File: src/rtl/hazard_stall_ctrl_pkg.sv
// Shared pipeline definitions for the 5-stage (IF, ID, EX, MEM, WB) core.
// Contents:
//   REG_ADDR_W   - width of a register-file address
//   REG_ZERO     - hard-wired zero register; a write to it never creates a hazard
//   PIPE_STAGES  - number of pipeline stages
//   ctrl_mode_t  - the front-end control decision made each cycle
//   reg_matches  - does an in-flight destination satisfy one source operand
package hazard_stall_ctrl_pkg;

    localparam int REG_ADDR_W  = 5;
    localparam logic [REG_ADDR_W-1:0] REG_ZERO = 5'd0;
    localparam int PIPE_STAGES = 5;

    typedef enum logic [1:0] {
        MODE_RUN   = 2'd0,
        MODE_STALL = 2'd1,
        MODE_FLUSH = 2'd2,
        MODE_HOLD  = 2'd3
    } ctrl_mode_t;

    // True when an in-flight destination supplies a source the ID instruction
    // actually reads. Register 0 is excluded because it always reads as zero.
    function automatic logic reg_matches(input logic [REG_ADDR_W-1:0] rd,
                                         input logic [REG_ADDR_W-1:0] src,
                                         input logic                  uses);
        return uses && (rd == src) && (rd != REG_ZERO);
    endfunction

endpackage

File: src/rtl/hazard_stall_ctrl_inflight_tracker.sv
// In-flight destination tracker.
// A CHECK_DEPTH-entry shift register of {v, rd}: entry 0 is the instruction in
// EX, the last entry is the oldest still waiting to write back. On each shift
// the insert value enters entry 0 and the oldest entry drops out.
// Ports:
//   clock, reset          - pipeline clock, synchronous active-high reset
//   shift_en              - advance the shift register this cycle
//   insert_v, insert_rd   - value shifted into entry 0
//   id_valid              - ID holds a real instruction
//   rs, uses_rs           - source A and whether it is read
//   rt, uses_rt           - source B and whether it is read
//   hit                   - ID instruction reads a register still pending
module hazard_stall_ctrl_inflight_tracker
    import hazard_stall_ctrl_pkg::*;
#(
    parameter int CHECK_DEPTH = 3
) (
    input  logic                  clock,
    input  logic                  reset,
    input  logic                  shift_en,
    input  logic                  insert_v,
    input  logic [REG_ADDR_W-1:0] insert_rd,
    input  logic                  id_valid,
    input  logic [REG_ADDR_W-1:0] rs,
    input  logic                  uses_rs,
    input  logic [REG_ADDR_W-1:0] rt,
    input  logic                  uses_rt,
    output logic                  hit
);

    logic                  entry_v_reg  [CHECK_DEPTH];
    logic [REG_ADDR_W-1:0] entry_rd_reg [CHECK_DEPTH];
    logic [CHECK_DEPTH-1:0] match;

    genvar gi;
    generate
        for (gi = 0; gi < CHECK_DEPTH; gi++) begin : g_entry
            if (gi == 0) begin : g_head
                always_ff @(posedge clock) begin
                    if (reset) begin
                        entry_v_reg[gi]  <= 1'b0;
                        entry_rd_reg[gi] <= REG_ZERO;
                    end else if (shift_en) begin
                        entry_v_reg[gi]  <= insert_v;
                        entry_rd_reg[gi] <= insert_rd;
                    end
                end
            end else begin : g_body
                always_ff @(posedge clock) begin
                    if (reset) begin
                        entry_v_reg[gi]  <= 1'b0;
                        entry_rd_reg[gi] <= REG_ZERO;
                    end else if (shift_en) begin
                        entry_v_reg[gi]  <= entry_v_reg[gi-1];
                        entry_rd_reg[gi] <= entry_rd_reg[gi-1];
                    end
                end
            end

            assign match[gi] = entry_v_reg[gi] &
                               (reg_matches(entry_rd_reg[gi], rs, uses_rs) |
                                reg_matches(entry_rd_reg[gi], rt, uses_rt));
        end
    endgenerate

    assign hit = id_valid & (|match);

endmodule

File: src/rtl/hazard_stall_ctrl.sv
// Interlock controller for a 5-stage pipeline without forwarding.
// Stalls the front end while the ID instruction reads a register that an
// instruction in EX/MEM/WB has yet to write back, bubbles ID_EX on stalls and
// branch squashes, honours a global hold, and counts stall cycles.
// Parameters:
//   CHECK_DEPTH - in-flight stages checked (3; 2 for write-before-read RF)
//   CNT_W       - width of the saturating stall counter
// Ports:
//   clock, reset            - pipeline clock, synchronous active-high reset
//   id_valid                - ID holds a real instruction
//   id_rs/id_rt             - source registers, qualified by id_uses_rs/rt
//   id_rd, id_writes        - destination register and its write enable
//   flush                   - taken branch: squash the ID instruction
//   hold                    - external freeze of the whole pipeline
//   pc_en, if_id_en         - front-end load enables
//   id_ex_bubble            - zero the ID_EX inputs this cycle
//   pipe_en                 - advance enable for ID_EX and later stages
//   stall                   - RAW interlock active
//   stall_count             - saturating count of interlock cycles
module hazard_stall_ctrl
    import hazard_stall_ctrl_pkg::*;
#(
    parameter int CHECK_DEPTH = 3,
    parameter int CNT_W       = 16
) (
    input  logic                  clock,
    input  logic                  reset,
    input  logic                  id_valid,
    input  logic [REG_ADDR_W-1:0] id_rs,
    input  logic [REG_ADDR_W-1:0] id_rt,
    input  logic                  id_uses_rs,
    input  logic                  id_uses_rt,
    input  logic [REG_ADDR_W-1:0] id_rd,
    input  logic                  id_writes,
    input  logic                  flush,
    input  logic                  hold,
    output logic                  pc_en,
    output logic                  if_id_en,
    output logic                  id_ex_bubble,
    output logic                  pipe_en,
    output logic                  stall,
    output logic [CNT_W-1:0]      stall_count
);

    logic                  hit;
    logic                  shift_en;
    logic                  insert_v;
    logic [REG_ADDR_W-1:0] insert_rd;
    ctrl_mode_t            mode;
    logic [CNT_W-1:0]      stall_count_reg;
    logic [CNT_W-1:0]      stall_count_next;

    hazard_stall_ctrl_inflight_tracker #(
        .CHECK_DEPTH (CHECK_DEPTH)
    ) u_tracker (
        .clock     (clock),
        .reset     (reset),
        .shift_en  (shift_en),
        .insert_v  (insert_v),
        .insert_rd (insert_rd),
        .id_valid  (id_valid),
        .rs        (id_rs),
        .uses_rs   (id_uses_rs),
        .rt        (id_rt),
        .uses_rt   (id_uses_rt),
        .hit       (hit)
    );

    // Priority below reset: hold, then flush, then the RAW hit.
    always_comb begin
        mode = MODE_RUN;
        if (hold)       mode = MODE_HOLD;
        else if (flush) mode = MODE_FLUSH;
        else if (hit)   mode = MODE_STALL;
    end

    always_comb begin
        pc_en        = 1'b1;
        if_id_en     = 1'b1;
        id_ex_bubble = 1'b0;
        stall        = 1'b0;
        shift_en     = 1'b1;
        insert_v     = 1'b0;
        insert_rd    = REG_ZERO;
        case (mode)
            MODE_HOLD: begin
                pc_en    = 1'b0;
                if_id_en = 1'b0;
                shift_en = 1'b0;
            end
            MODE_FLUSH: begin
                // Squashed instruction becomes a bubble: tracker takes {0, 0}.
                id_ex_bubble = 1'b1;
            end
            MODE_STALL: begin
                pc_en        = 1'b0;
                if_id_en     = 1'b0;
                id_ex_bubble = 1'b1;
                stall        = 1'b1;
            end
            default: begin
                // A write to r0 is recorded as invalid so it can never match.
                insert_v  = id_valid & id_writes & (id_rd != REG_ZERO);
                insert_rd = id_rd;
            end
        endcase
    end

    assign pipe_en = ~hold;

    always_comb begin
        stall_count_next = stall_count_reg;
        if (stall && (stall_count_reg != {CNT_W{1'b1}}))
            stall_count_next = stall_count_reg + 1'b1;
    end

    always_ff @(posedge clock) begin
        if (reset) stall_count_reg <= '0;
        else       stall_count_reg <= stall_count_next;
    end

    assign stall_count = stall_count_reg;

endmodule
File: config.mk
export PLATFORM = ihp-sg13g2
export DESIGN_NAME = hazard_stall_ctrl
export DESIGN_NICKNAME = d
export VERILOG_FILES = /design/src/rtl/hazard_stall_ctrl_pkg.sv /design/src/rtl/hazard_stall_ctrl_inflight_tracker.sv /design/src/rtl/hazard_stall_ctrl.sv
export SDC_FILE = /design/constraint.sdc
export NUM_CORES = 1
export LEC_CHECK = 0
export ABC_AREA = 0
export BUFFER_PORTS_ARGS = -buffer_cell sg13g2_buf_2
export CAP_MARGIN = 20
export CORE_ASPECT_RATIO = 1.25
export CORE_MARGIN = 20
export CORE_UTILIZATION = 35
export DETAILED_ROUTE_END_ITERATION = 10
export PLACE_DENSITY = 0.53
export SLEW_MARGIN = 15
export SYNTH_ARGS = -nofsm -noshare
export SYNTH_HDL_FRONTEND = slang
export SYNTH_SLANG_ARGS = --single-unit
File: constraint.sdc
create_clock -name clock -period 1.9 [get_ports clock]
set_clock_uncertainty 0.05 [all_clocks]
set_input_delay 0.38 -clock clock [delete_from_list [all_inputs] [get_ports clock]]
set_output_delay 0.38 -clock clock [all_outputs]
set_load 0.01 [all_outputs]
==> out/metrics.cfg, run 1 <==
[outcome]
outcome=finished clean

[finish]
diodes=0
nets=369
largest_register_ffs=16
drive_gt1_share_pct=21.43
instances_no_fill=350
area_delta_synth_final_pct=19.33

[grt]
antenna_found_initial=0
grt_overflow=0
grt_usage_pct=5.467
grt_max_degree=9
first_global_vias=2047
grt_pass1_wl_um=12980

[detailed_routing]
drt-total-wl_um=8250
dr.first_iter.drc_count=94
wire_per_inst_um=23.57
drt-metal2-wl_um=4783
via_per_inst=5.589
dr_total_vias=1956
wl_metal3_um=3310
drc_errors=0
ant_nets=0
drtPass1Iterations=4
dr_wl_metal4_um=157

[worst_hold_path]
hold_start=u_tracker.entry_v_reg[2]
min_path_type=reg -> reg
hold_end=u_tracker.entry_v_reg[2]
whs_path_depth=2

[floorplan]
die_height_um=160.1
num_io_pins=44
taps=0
initial_core_util_pct=36.05
core-area_mm2=0.01119
die_w_um=136.0
rows=31
fp.dieArea_mm2=0.02177

[yosys]
syn-cell-area_mm2=0.004035
syn_avg_cell_area_um2=15.82
synth.top_cell.area_share_pct=41.28
synth-xor-area-share_pct=10.79
yosys_warnings=1
yosysTopAreaCell=dfrbpq_1
yosys-top-cells-count=dfrbpq_1 (34), nand2_1 (30), xor2_1 (24)
synth-seq-cells=34
synthMuxAreaShare_pct=4.047
synthSimpleGateAreaFrac_pct=30.22
synth.most_common_cell=dfrbpq_1
synth_comb_area_leader=simple AND/OR/NAND/NOR gates
synth-seq-area-share_pct=41.28
netlist_top_cells_area=dfrbpq_1 (41%), xor2_1 (8.6%), nand2_1 (5.4%), mux2_1 (4.0%), a21oi_1 (3.8%)
dominantRegCellSynth=dfrbpq_1
postSynthCellCount=255
ys_types=34
synth-compound-area-share_pct=7.727

[setup_path]
start_kind=register
timing.rr.end=stall_count[14]
critPathMaxStageDelay_ps=220
criticalPathCategory=reg -> out
crit_path_start=u_tracker.entry_rd_reg[2][2]
crit_required_ps=1470
r2r_start=u_tracker.entry_rd_reg[2][2]
crit_fanout=7
r2r_setup_slack_ps=330
slowest_stage=dfrbpq_1
crit_arrival_ps=1320
reg2regPathDepth=8
path_cells=xor2_1 > nor4_2 > a22oi_1 > or3_1 > and3_2 > inv_4 > nor2_2 > buf_2
endpoint_kind=output pin

[run]
cap_violations=0

[power_and_ir_drop]
ir_worst_vdd_mv=3.486
power.switching_mw=0.2480
sequentialPowerShare_pct=67.7
p_leak_nw=408.1
combPwrFrac_pct=7.4
p_total_mw=1.456
intPower_mw=1.208
power.density_mw_per_mm2=302.4
p_clk_share_pct=24.9
switching_share_pct=17.03

[clock_network]
path_clk_slew_ps=40
ctsHtreeMaxLevel=3
insertion_delay_ps=230
clock-sinks=34
cts-root-buf=buf_4
cts_buffer_depth=2
tritoncts=done
cts_buffers=9

[sta]
setup_viol=0
min_period_ps=1752
final_max_slew_viol_count=0
setup_tns_ps=0
max_clock_freq_mhz=570.7
final_hold_viol_count=0
rsz0062_at_grt=no
max_slew_margin_pct=87.89
drv_fanout=0
fin_crit_sh_pct=92.22
worstMarginPinSlew_ps=303.6

[placement]
port_buffers=43
routabilityCongestion=0.4958
placed_cells=332
dp_hpwl_um=6622

[power by group through the flow]
stage                     logic, mW  clock network, mW  registers [mW]
after CTS                     0.107              0.380           0.984
after global routing          0.121              0.413           0.985
final                         0.108              0.362           0.986
after detailed placement      0.106                  0           0.995
after global placement        0.105                  0           0.995
after floorplan              0.0689                  0           0.992
[layer usage]
layer | track usage (%) | up-vias | share of wire (%)
Metal5 | 0 | - | 0
Metal4 | 0 | 0 | 1.9
Metal3 | 7.685 | 23 | 40
Metal2 | 14.90 | 884 | 58
Metal1 | - | 1049 | -
[how the worst max path moves through the flow]
| stage | end | slack (ps) |
|---|---|---|
| final | if_id_en | 150 |
| after detailed placement | stall_count[1] | 30 |
| after global routing | id_ex_bubble | 40 |
| after global placement | pc_en | 50 |
| after CTS | if_id_en | 9 |
| after floorplan | pc_en | 240 |
[area by class of cell]
cell class              count  area, um^2
fillers                   731        6378
multi-input cells         197        2145
flip-flops and latches     34        1684
repair buffers             61       522.5
tie cells                  34       246.8
clock buffers               9       130.6
inverters                   9       54.43
clock inverters             6       32.66
[per-stage QoR]
step	worst slack, ps	util, %	hold slack (ps)	cell area [um^2]
finish	147.9	43.02	253.3	4815
global route	40.10	43.02	265.6	4815
CTS	9.402	42.70	254.9	4779
detailed placement	34.57	41.08	241.6	4598
global placement	45.62	41.08	238.2	4598
floorplan	236.3	-	223.2	4275
[timing repair]
item	in CTS	in global routing
resized for setup	5	7
hold buffers	0	0
setup buffers	0	3
setup endpoints to repair	2	2
pin swaps	2	4
[critical path: cells and delay by family (launching register included)]
kind / cells / cell delay [ps]
xor gates and xnor gates: 1 / 120
DFF: 1 / 220
buffers and inverters: 2 / 150
AOI/OAI and AO/OA: 1 / 120
and+or+nand+nor: 4 / 480
[cells in the final DEF, fill, tap and decap left out, types with 4 or more instances in the layout]
master | netlist | routed
mux2_1 | 9 | 9
and2_1 | 10 | 10
nand2_1 | 30 | 30
dfrbpq_1 | 34 | 24
a22oi_1 | 8 | 8
xnor2_1 | 6 | 6
a21oi_1 | 17 | 17
nand2b_1 | 4 | 4
buf_1 | 7 | 17
nor2_1 | 21 | 20
dfrbpq_2 | 0 | 10
nor4_2 | 5 | 6
xor2_1 | 24 | 24
buf_4 | 1 | 9
nor4_1 | 7 | 6
nor2b_1 | 16 | 16
nor3_1 | 6 | 6
tiehi | 1 | 34
nand3_1 | 6 | 6
buf_2 | 2 | 44
or3_1 | 5 | 5
inv_1 | 8 | 14
[cells by family (layout without fill, tap and decap cells)]
logic type,after synthesis,in the layout
simple gates,127,127
flops,34,34
compound gates,31,31
xor+xnor,30,30
buf+inv,23,85
mux,9,9
other cells,1,34
(Power assumes the default switching activity.)
==> run 2: changes to the inputs <==
--- a/config.mk
+++ b/config.mk
@@ -13,6 +13,7 @@
 export CORE_UTILIZATION = 35
 export DETAILED_ROUTE_END_ITERATION = 10
 export PLACE_DENSITY = 0.53
+export REMOVE_ABC_BUFFERS = 1
 export SLEW_MARGIN = 15
 export SYNTH_ARGS = -nofsm -noshare
 export SYNTH_HDL_FRONTEND = slang
==> out/metrics.cfg, run 2 (synthesis gave the netlist of run 1 again) <==
[power_and_ir_drop]
sequentialPowerShare_pct=67.6  ; about the same
switching_share_pct=17.10  ; +0.072 points
combPwrFrac_pct=7.5  ; about the same
power.switching_mw=0.2494  ; +0.56%
ir_worst_vdd_mv=2.466  ; -29%
intPower_mw=1.208  ; about the same
p_leak_nw=408.2  ; about the same
power.density_mw_per_mm2=301.4  ; -0.32%
p_clk_share_pct=24.9  ; about the same
p_total_mw=1.458  ; +0.13%

[setup_path]
endpoint_kind=output pin
path_delay_family=simple AND/OR/NAND/NOR gates
crit_required_ps=1470  ; about the same
critPathMaxStageDelay_ps=190  ; -30 ps
reg2regPathDepth=9  ; +1
slowest_stage=nor4_2
cp_num_buf_inv=3  ; +1
path_cells=buf_2 > xor2_1 > nor4_2 > a22oi_1 > or3_1 > and3_2 > inv_4 > nor2_1 > buf_2
criticalPathCategory=in -> out
timing.critical_path.mode_cell=buf_2
r2r_setup_slack_ps=330  ; about the same
r2r_start=u_tracker.entry_rd_reg[1][3]
crit_fanout=6  ; -1
start_kind=input pin
crit_arrival_ps=1360  ; +40 ps
timing.rr.end=stall_count[3]

[grt]
grt_usage_pct=5.527  ; +0.061 points
grt_overflow=0  ; unchanged
grt_pass1_wl_um=13010  ; +0.22%
first_global_vias=2012  ; -1.7%
grt_max_degree=9  ; unchanged
antenna_found_initial=0  ; unchanged

[sta]
max_slew_margin_pct=92.66  ; +4.8 points
setup_viol=0  ; unchanged
worstMarginPinSlew_ps=184.2  ; -119.4 ps
setup_tns_ps=0  ; unchanged
min_period_ps=1787  ; +35.24 ps
max_clock_freq_mhz=559.5  ; -2.0%
fin_crit_sh_pct=94.07  ; +1.9 points
final_hold_viol_count=0  ; unchanged
drv_fanout=0  ; unchanged
final_max_slew_viol_count=0  ; unchanged
rsz0062_at_grt=no

[placement]
dp_hpwl_um=6775  ; +2.3%
routabilityCongestion=0.4953  ; -0.10%
port_buffers=43  ; unchanged

[detailed_routing]
drc_errors=0  ; unchanged
drt-total-wl_um=8478  ; +2.8%
wire_per_inst_um=24.22  ; +2.8%
via_per_inst=5.566  ; -0.41%
dr_wl_metal4_um=145  ; -7.6%
ant_nets=0  ; unchanged
drt-metal2-wl_um=4912  ; +2.7%
drtPass1Iterations=4  ; unchanged
dr_total_vias=1948  ; -0.41%
wl_metal3_um=3413  ; +3.1%
dr.first_iter.drc_count=86  ; -8.5%

[floorplan]
taps=0  ; unchanged
die_height_um=160.1  ; unchanged
initial_core_util_pct=36.05  ; unchanged
rows=31  ; unchanged
num_io_pins=44  ; unchanged
core-area_mm2=0.01119  ; unchanged
fp.dieArea_mm2=0.02177  ; unchanged
die_w_um=136.0  ; unchanged

[clock_network]
cts-root-buf=buf_4
tritoncts=done
clock-sinks=34  ; unchanged
ctsHtreeMaxLevel=3  ; unchanged
insertion_delay_ps=220  ; about the same
cts_buffers=9  ; unchanged
cts_buffer_depth=2  ; unchanged
path_clk_slew_ps=40  ; about the same

[worst_hold_path]
hold_end=u_tracker.entry_v_reg[0]
min_path_type=reg -> reg
whs_path_depth=2  ; unchanged
hold_start=u_tracker.entry_v_reg[0]

[finish]
final_common_cell=buf_2
diodes=0  ; unchanged
fill_cells=735  ; +0.55%
nets=369  ; unchanged
drive_gt1_share_pct=22.00  ; +0.57 points
area_delta_synth_final_pct=19.87
final_cell_mix=buf_2 (47), tiehi (34), nand2_1 (30)
largest_register_ffs=16  ; unchanged

[outcome]
outcome=finished clean

[run]
cap_violations=0  ; unchanged

## run 2: changes by cell type in the layout (fill, tap and decap cells not counted)
cell	previous run	this run
dfrbpq_2	10	8
nor2_1	20	21
buf_8	0	1
buf_1	17	12
dfrbpq_1	24	26
buf_2	44	47
nor2_2	1	0
buf_4	9	10
## run 2: metrics by stage
stage	hold slack (ps)	utilization [%]	worst slack [ps]	std cells	cell area [um^2]
2_1_floorplan	215.5	-	292.2	274	4097
6_report	263.7	43.22	112.6	350	4837
4_1_cts	264.4	42.92	30.20	349	4805
3_3_place_gp	250.8	41.47	101.3	334	4641
3_5_place_dp	252.6	41.47	73.74	334	4641
5_1_grt	277.0	43.22	7.922	350	4837
## run 2: how the worst max path moves through the flow
stage                                 start             end  slack (ps)  depth (start not counted)
2_1_floorplan                      id_rt[4]        if_id_en         290                          7
3_3_place_gp                       id_rt[2]        if_id_en         100                          9
3_5_place_dp                       id_rt[0]  stall_count[3]          70                         10
4_1_cts        u_tracker.entry_rd_reg[0][1]        if_id_en          30                          8
5_1_grt        u_tracker.entry_rd_reg[1][2]        if_id_en           8                          8
6_report                           id_rt[0]        if_id_en         110                          9
## run 2: power groups by stage
| stage | logic (mW) | registers, mW | clock network [mW] |
|---|---|---|---|
| 5_1_grt | 0.121 | 0.985 | 0.412 |
| 3_3_place_gp | 0.107 | 0.996 | 0 |
| 6_report | 0.109 | 0.986 | 0.363 |
| 3_5_place_dp | 0.108 | 0.996 | 0 |
| 2_1_floorplan | 0.0543 | 0.992 | 0 |
| 4_1_cts | 0.108 | 0.983 | 0.380 |
## run 2: metal layers
metal / share of wire [%] / global-route usage (%)
Metal2: 58 / 14.77
Metal3: 40 / 8.003
Metal4: 1.7 / 0
Metal5: 0.083 / 0
## run 2: final cells by class
type / instances / area (um^2) / share of cell area (%)
tie cells: 34 / 246.8 / 5.101
clock buffers: 9 / 130.6 / 2.701
inverters: 9 / 54.43 / 1.125
clock inverters: 6 / 32.66 / 0.6752
flip-flops and latches: 34 / 1680 / 34.73
multi-input cells: 197 / 2141 / 44.26
repair buffers: 61 / 551.6 / 11.40
## run 2: tightest hold or removal path: stages (launching register included)
cell and delay [ps]:
dfrbpq_1 190, nand2_1 40, a21oi_1 50
## run 2: timing repair
item,in CTS,in global routing
setup endpoints to repair,0,2
setup buffers,0,1
resized for setup,0,9
hold buffers,0,0
endpoints found under the hold margin,0,0
==> run 3: changes to the inputs <==
--- a/config.mk
+++ b/config.mk
@@ -11,6 +11,7 @@
 export CORE_ASPECT_RATIO = 1.25
 export CORE_MARGIN = 20
 export CORE_UTILIZATION = 35
+export CTS_BUF_LIST = sg13g2_buf_8
 export DETAILED_ROUTE_END_ITERATION = 10
 export PLACE_DENSITY = 0.53
 export REMOVE_ABC_BUFFERS = 1
==> out/metrics.cfg, run 3 (synthesis gave the netlist of run 1 again) <==
[setup_path]
crit_arrival_ps=1400  ; +40 ps
criticalPathCategory=in -> out
start_kind=input pin
crit_required_ps=1470  ; about the same
endpoint_kind=output pin
path_delay_family=simple AND/OR/NAND/NOR gates
timing.critical_path.mode_cell=buf_2
cp_num_buf_inv=3  ; unchanged
reg2regPathDepth=9  ; unchanged
critPathMaxStageDelay_ps=200  ; about the same
crit_fanout=6  ; unchanged
path_cells=buf_2 > xor2_1 > nor4_1 > a22oi_1 > or3_1 > and3_2 > inv_4 > nor2_1 > buf_2
worstSetupPathDepth=9  ; unchanged
slowest_stage=nor4_1

[sta]
fin_crit_sh_pct=96.27  ; +2.2 points
rsz0062_at_grt=no
min_period_ps=1829  ; +41.72 ps
max_clock_freq_mhz=546.7  ; -2.3%
drv_fanout=0  ; unchanged
max_slew_margin_pct=92.67  ; about the same
final_hold_viol_count=0  ; unchanged
final_max_slew_viol_count=0  ; unchanged
worstMarginPinSlew_ps=183.9  ; -0.2751 ps
setup_viol=0  ; unchanged
setup_tns_ps=0  ; unchanged

[clock_network]
post-cts-setup-buffers=0  ; unchanged
insertion_delay_ps=170  ; -50 ps
cts_buffer_depth=2  ; unchanged
cts-root-buf=buf_8
cts_buffers=9  ; unchanged
ctsHtreeMaxLevel=3  ; unchanged
cts_resized=0  ; unchanged
path_clk_slew_ps=30  ; about the same
postCtsHoldBufs=0  ; unchanged
tritoncts=done
clock-sinks=34  ; unchanged

[worst_hold_path]
min_path_type=reg -> reg
whs_path_depth=2  ; unchanged

[grt]
first_global_vias=2017  ; +0.25%
grt_max_degree=9  ; unchanged
antenna_found_initial=0  ; unchanged
grt_usage_pct=5.546  ; +0.019 points
grt_pass1_wl_um=13040  ; +0.22%
grt_overflow=0  ; unchanged

[power_and_ir_drop]
sequentialPowerShare_pct=59.4  ; -8.2 points
p_total_mw=1.662  ; +14%
intPower_mw=1.384  ; +15%
switching_share_pct=16.72  ; -0.38 points
power.density_mw_per_mm2=339.9  ; +13%
p_leak_nw=407.9  ; about the same
combPwrFrac_pct=6.5  ; -1.0 points
power.switching_mw=0.2779  ; +11%
ir_worst_vdd_mv=1.448  ; -41%
p_clk_share_pct=34.0  ; +9.1 points

[outcome]
outcome=finished clean

[detailed_routing]
dr_total_vias=1946  ; -0.10%
dr.first_iter.drc_count=72  ; -16%
drtPass1Iterations=4  ; unchanged
drc_errors=0  ; unchanged
wl_metal3_um=3397  ; -0.47%
dr_wl_metal4_um=44  ; -70%
drt-metal2-wl_um=4974  ; +1.3%
drt-total-wl_um=8423  ; -0.65%
via_per_inst=5.576  ; +0.18%
ant_nets=0  ; unchanged
wire_per_inst_um=24.13  ; -0.36%

[placement]
dp_hpwl_um=6775  ; unchanged
port_buffers=43  ; unchanged
routabilityCongestion=0.4953  ; unchanged

[floorplan]
initial_core_util_pct=36.05  ; unchanged
die_height_um=160.1  ; unchanged
fp.dieArea_mm2=0.02177  ; unchanged
core-area_mm2=0.01119  ; unchanged
taps=0  ; unchanged
die_w_um=136.0  ; unchanged
num_io_pins=44  ; unchanged
rows=31  ; unchanged

[finish]
final_cell_mix=buf_2 (47), tiehi (34), dfrbpq_1 (32)
final_common_cell=buf_2
diodes=0  ; unchanged
largest_register_ffs=16  ; unchanged
area_delta_synth_final_pct=21.18
nets=368  ; -0.27%
drive_gt1_share_pct=20.06  ; -1.9 points

[run]
cap_violations=0  ; unchanged

## run 3: cell types whose count changed in the layout (fill, tap and decap cells not counted), sizes merged
cell	delta
buf	-1
## run 3: area by class of cell
| cell class | count | area [um^2] |
|---|---|---|
| Inverter | 9 | 54.43 |
| Sequential cell | 34 | 1669 |
| Clock buffer | 9 | 212.3 |
| Timing Repair Buffer | 60 | 544.3 |
| Tie cell | 34 | 246.8 |
| Clock inverter | 6 | 32.66 |
| Fill cell | 727 | 6303 |
| Multi-Input combinational cell | 197 | 2130 |
## run 3: path summary, 6_finish.rpt
check	startpoint	to	slack, ps
worst max-delay path	id_rt[1]	if_id_en	70
worst min-delay path	u_tracker.entry_v_reg[0]	u_tracker.entry_v_reg[0]	260
worst max register to register	u_tracker.entry_rd_reg[2][2]	stall_count[3]	280
worst min register to register	u_tracker.entry_v_reg[0]	u_tracker.entry_v_reg[0]	260
## run 3: power by group through the flow
stage | Clock (mW) | Sequential (mW) | Combinational [mW]
floorplan | 0 | 0.992 | 0.0543
global placement | 0 | 0.996 | 0.107
detailed placement | 0 | 0.996 | 0.108
CTS | 0.586 | 0.987 | 0.108
global route | 0.616 | 0.988 | 0.120
finish | 0.565 | 0.988 | 0.109
## run 3: stage by stage
step / util, % / instance area, um^2 / setup slack, ps / hold slack (ps) / std cells
global placement: 41.47 / 4641 / 101.3 / 250.8 / 334
floorplan: - / 4097 / 292.2 / 215.5 / 274
detailed placement: 41.47 / 4641 / 73.74 / 252.6 / 334
CTS: 43.65 / 4886 / 76.66 / 260.3 / 349
finish: 43.69 / 4890 / 70.90 / 260.7 / 349
global route: 43.69 / 4890 / 26.71 / 282.4 / 349
## run 3: layer usage
layer / GRT usage, % / share of wire [%]
Metal5: 0 / 0.083
Metal4: 0 / 0.52
Metal2: 14.84 / 59
Metal3: 8.019 / 40
## run 3: worst min-delay path, stage by stage, from the launching register on
cell      delay (ps)
dfrbpq_1         180
nand2_1           40
a21oi_1           50
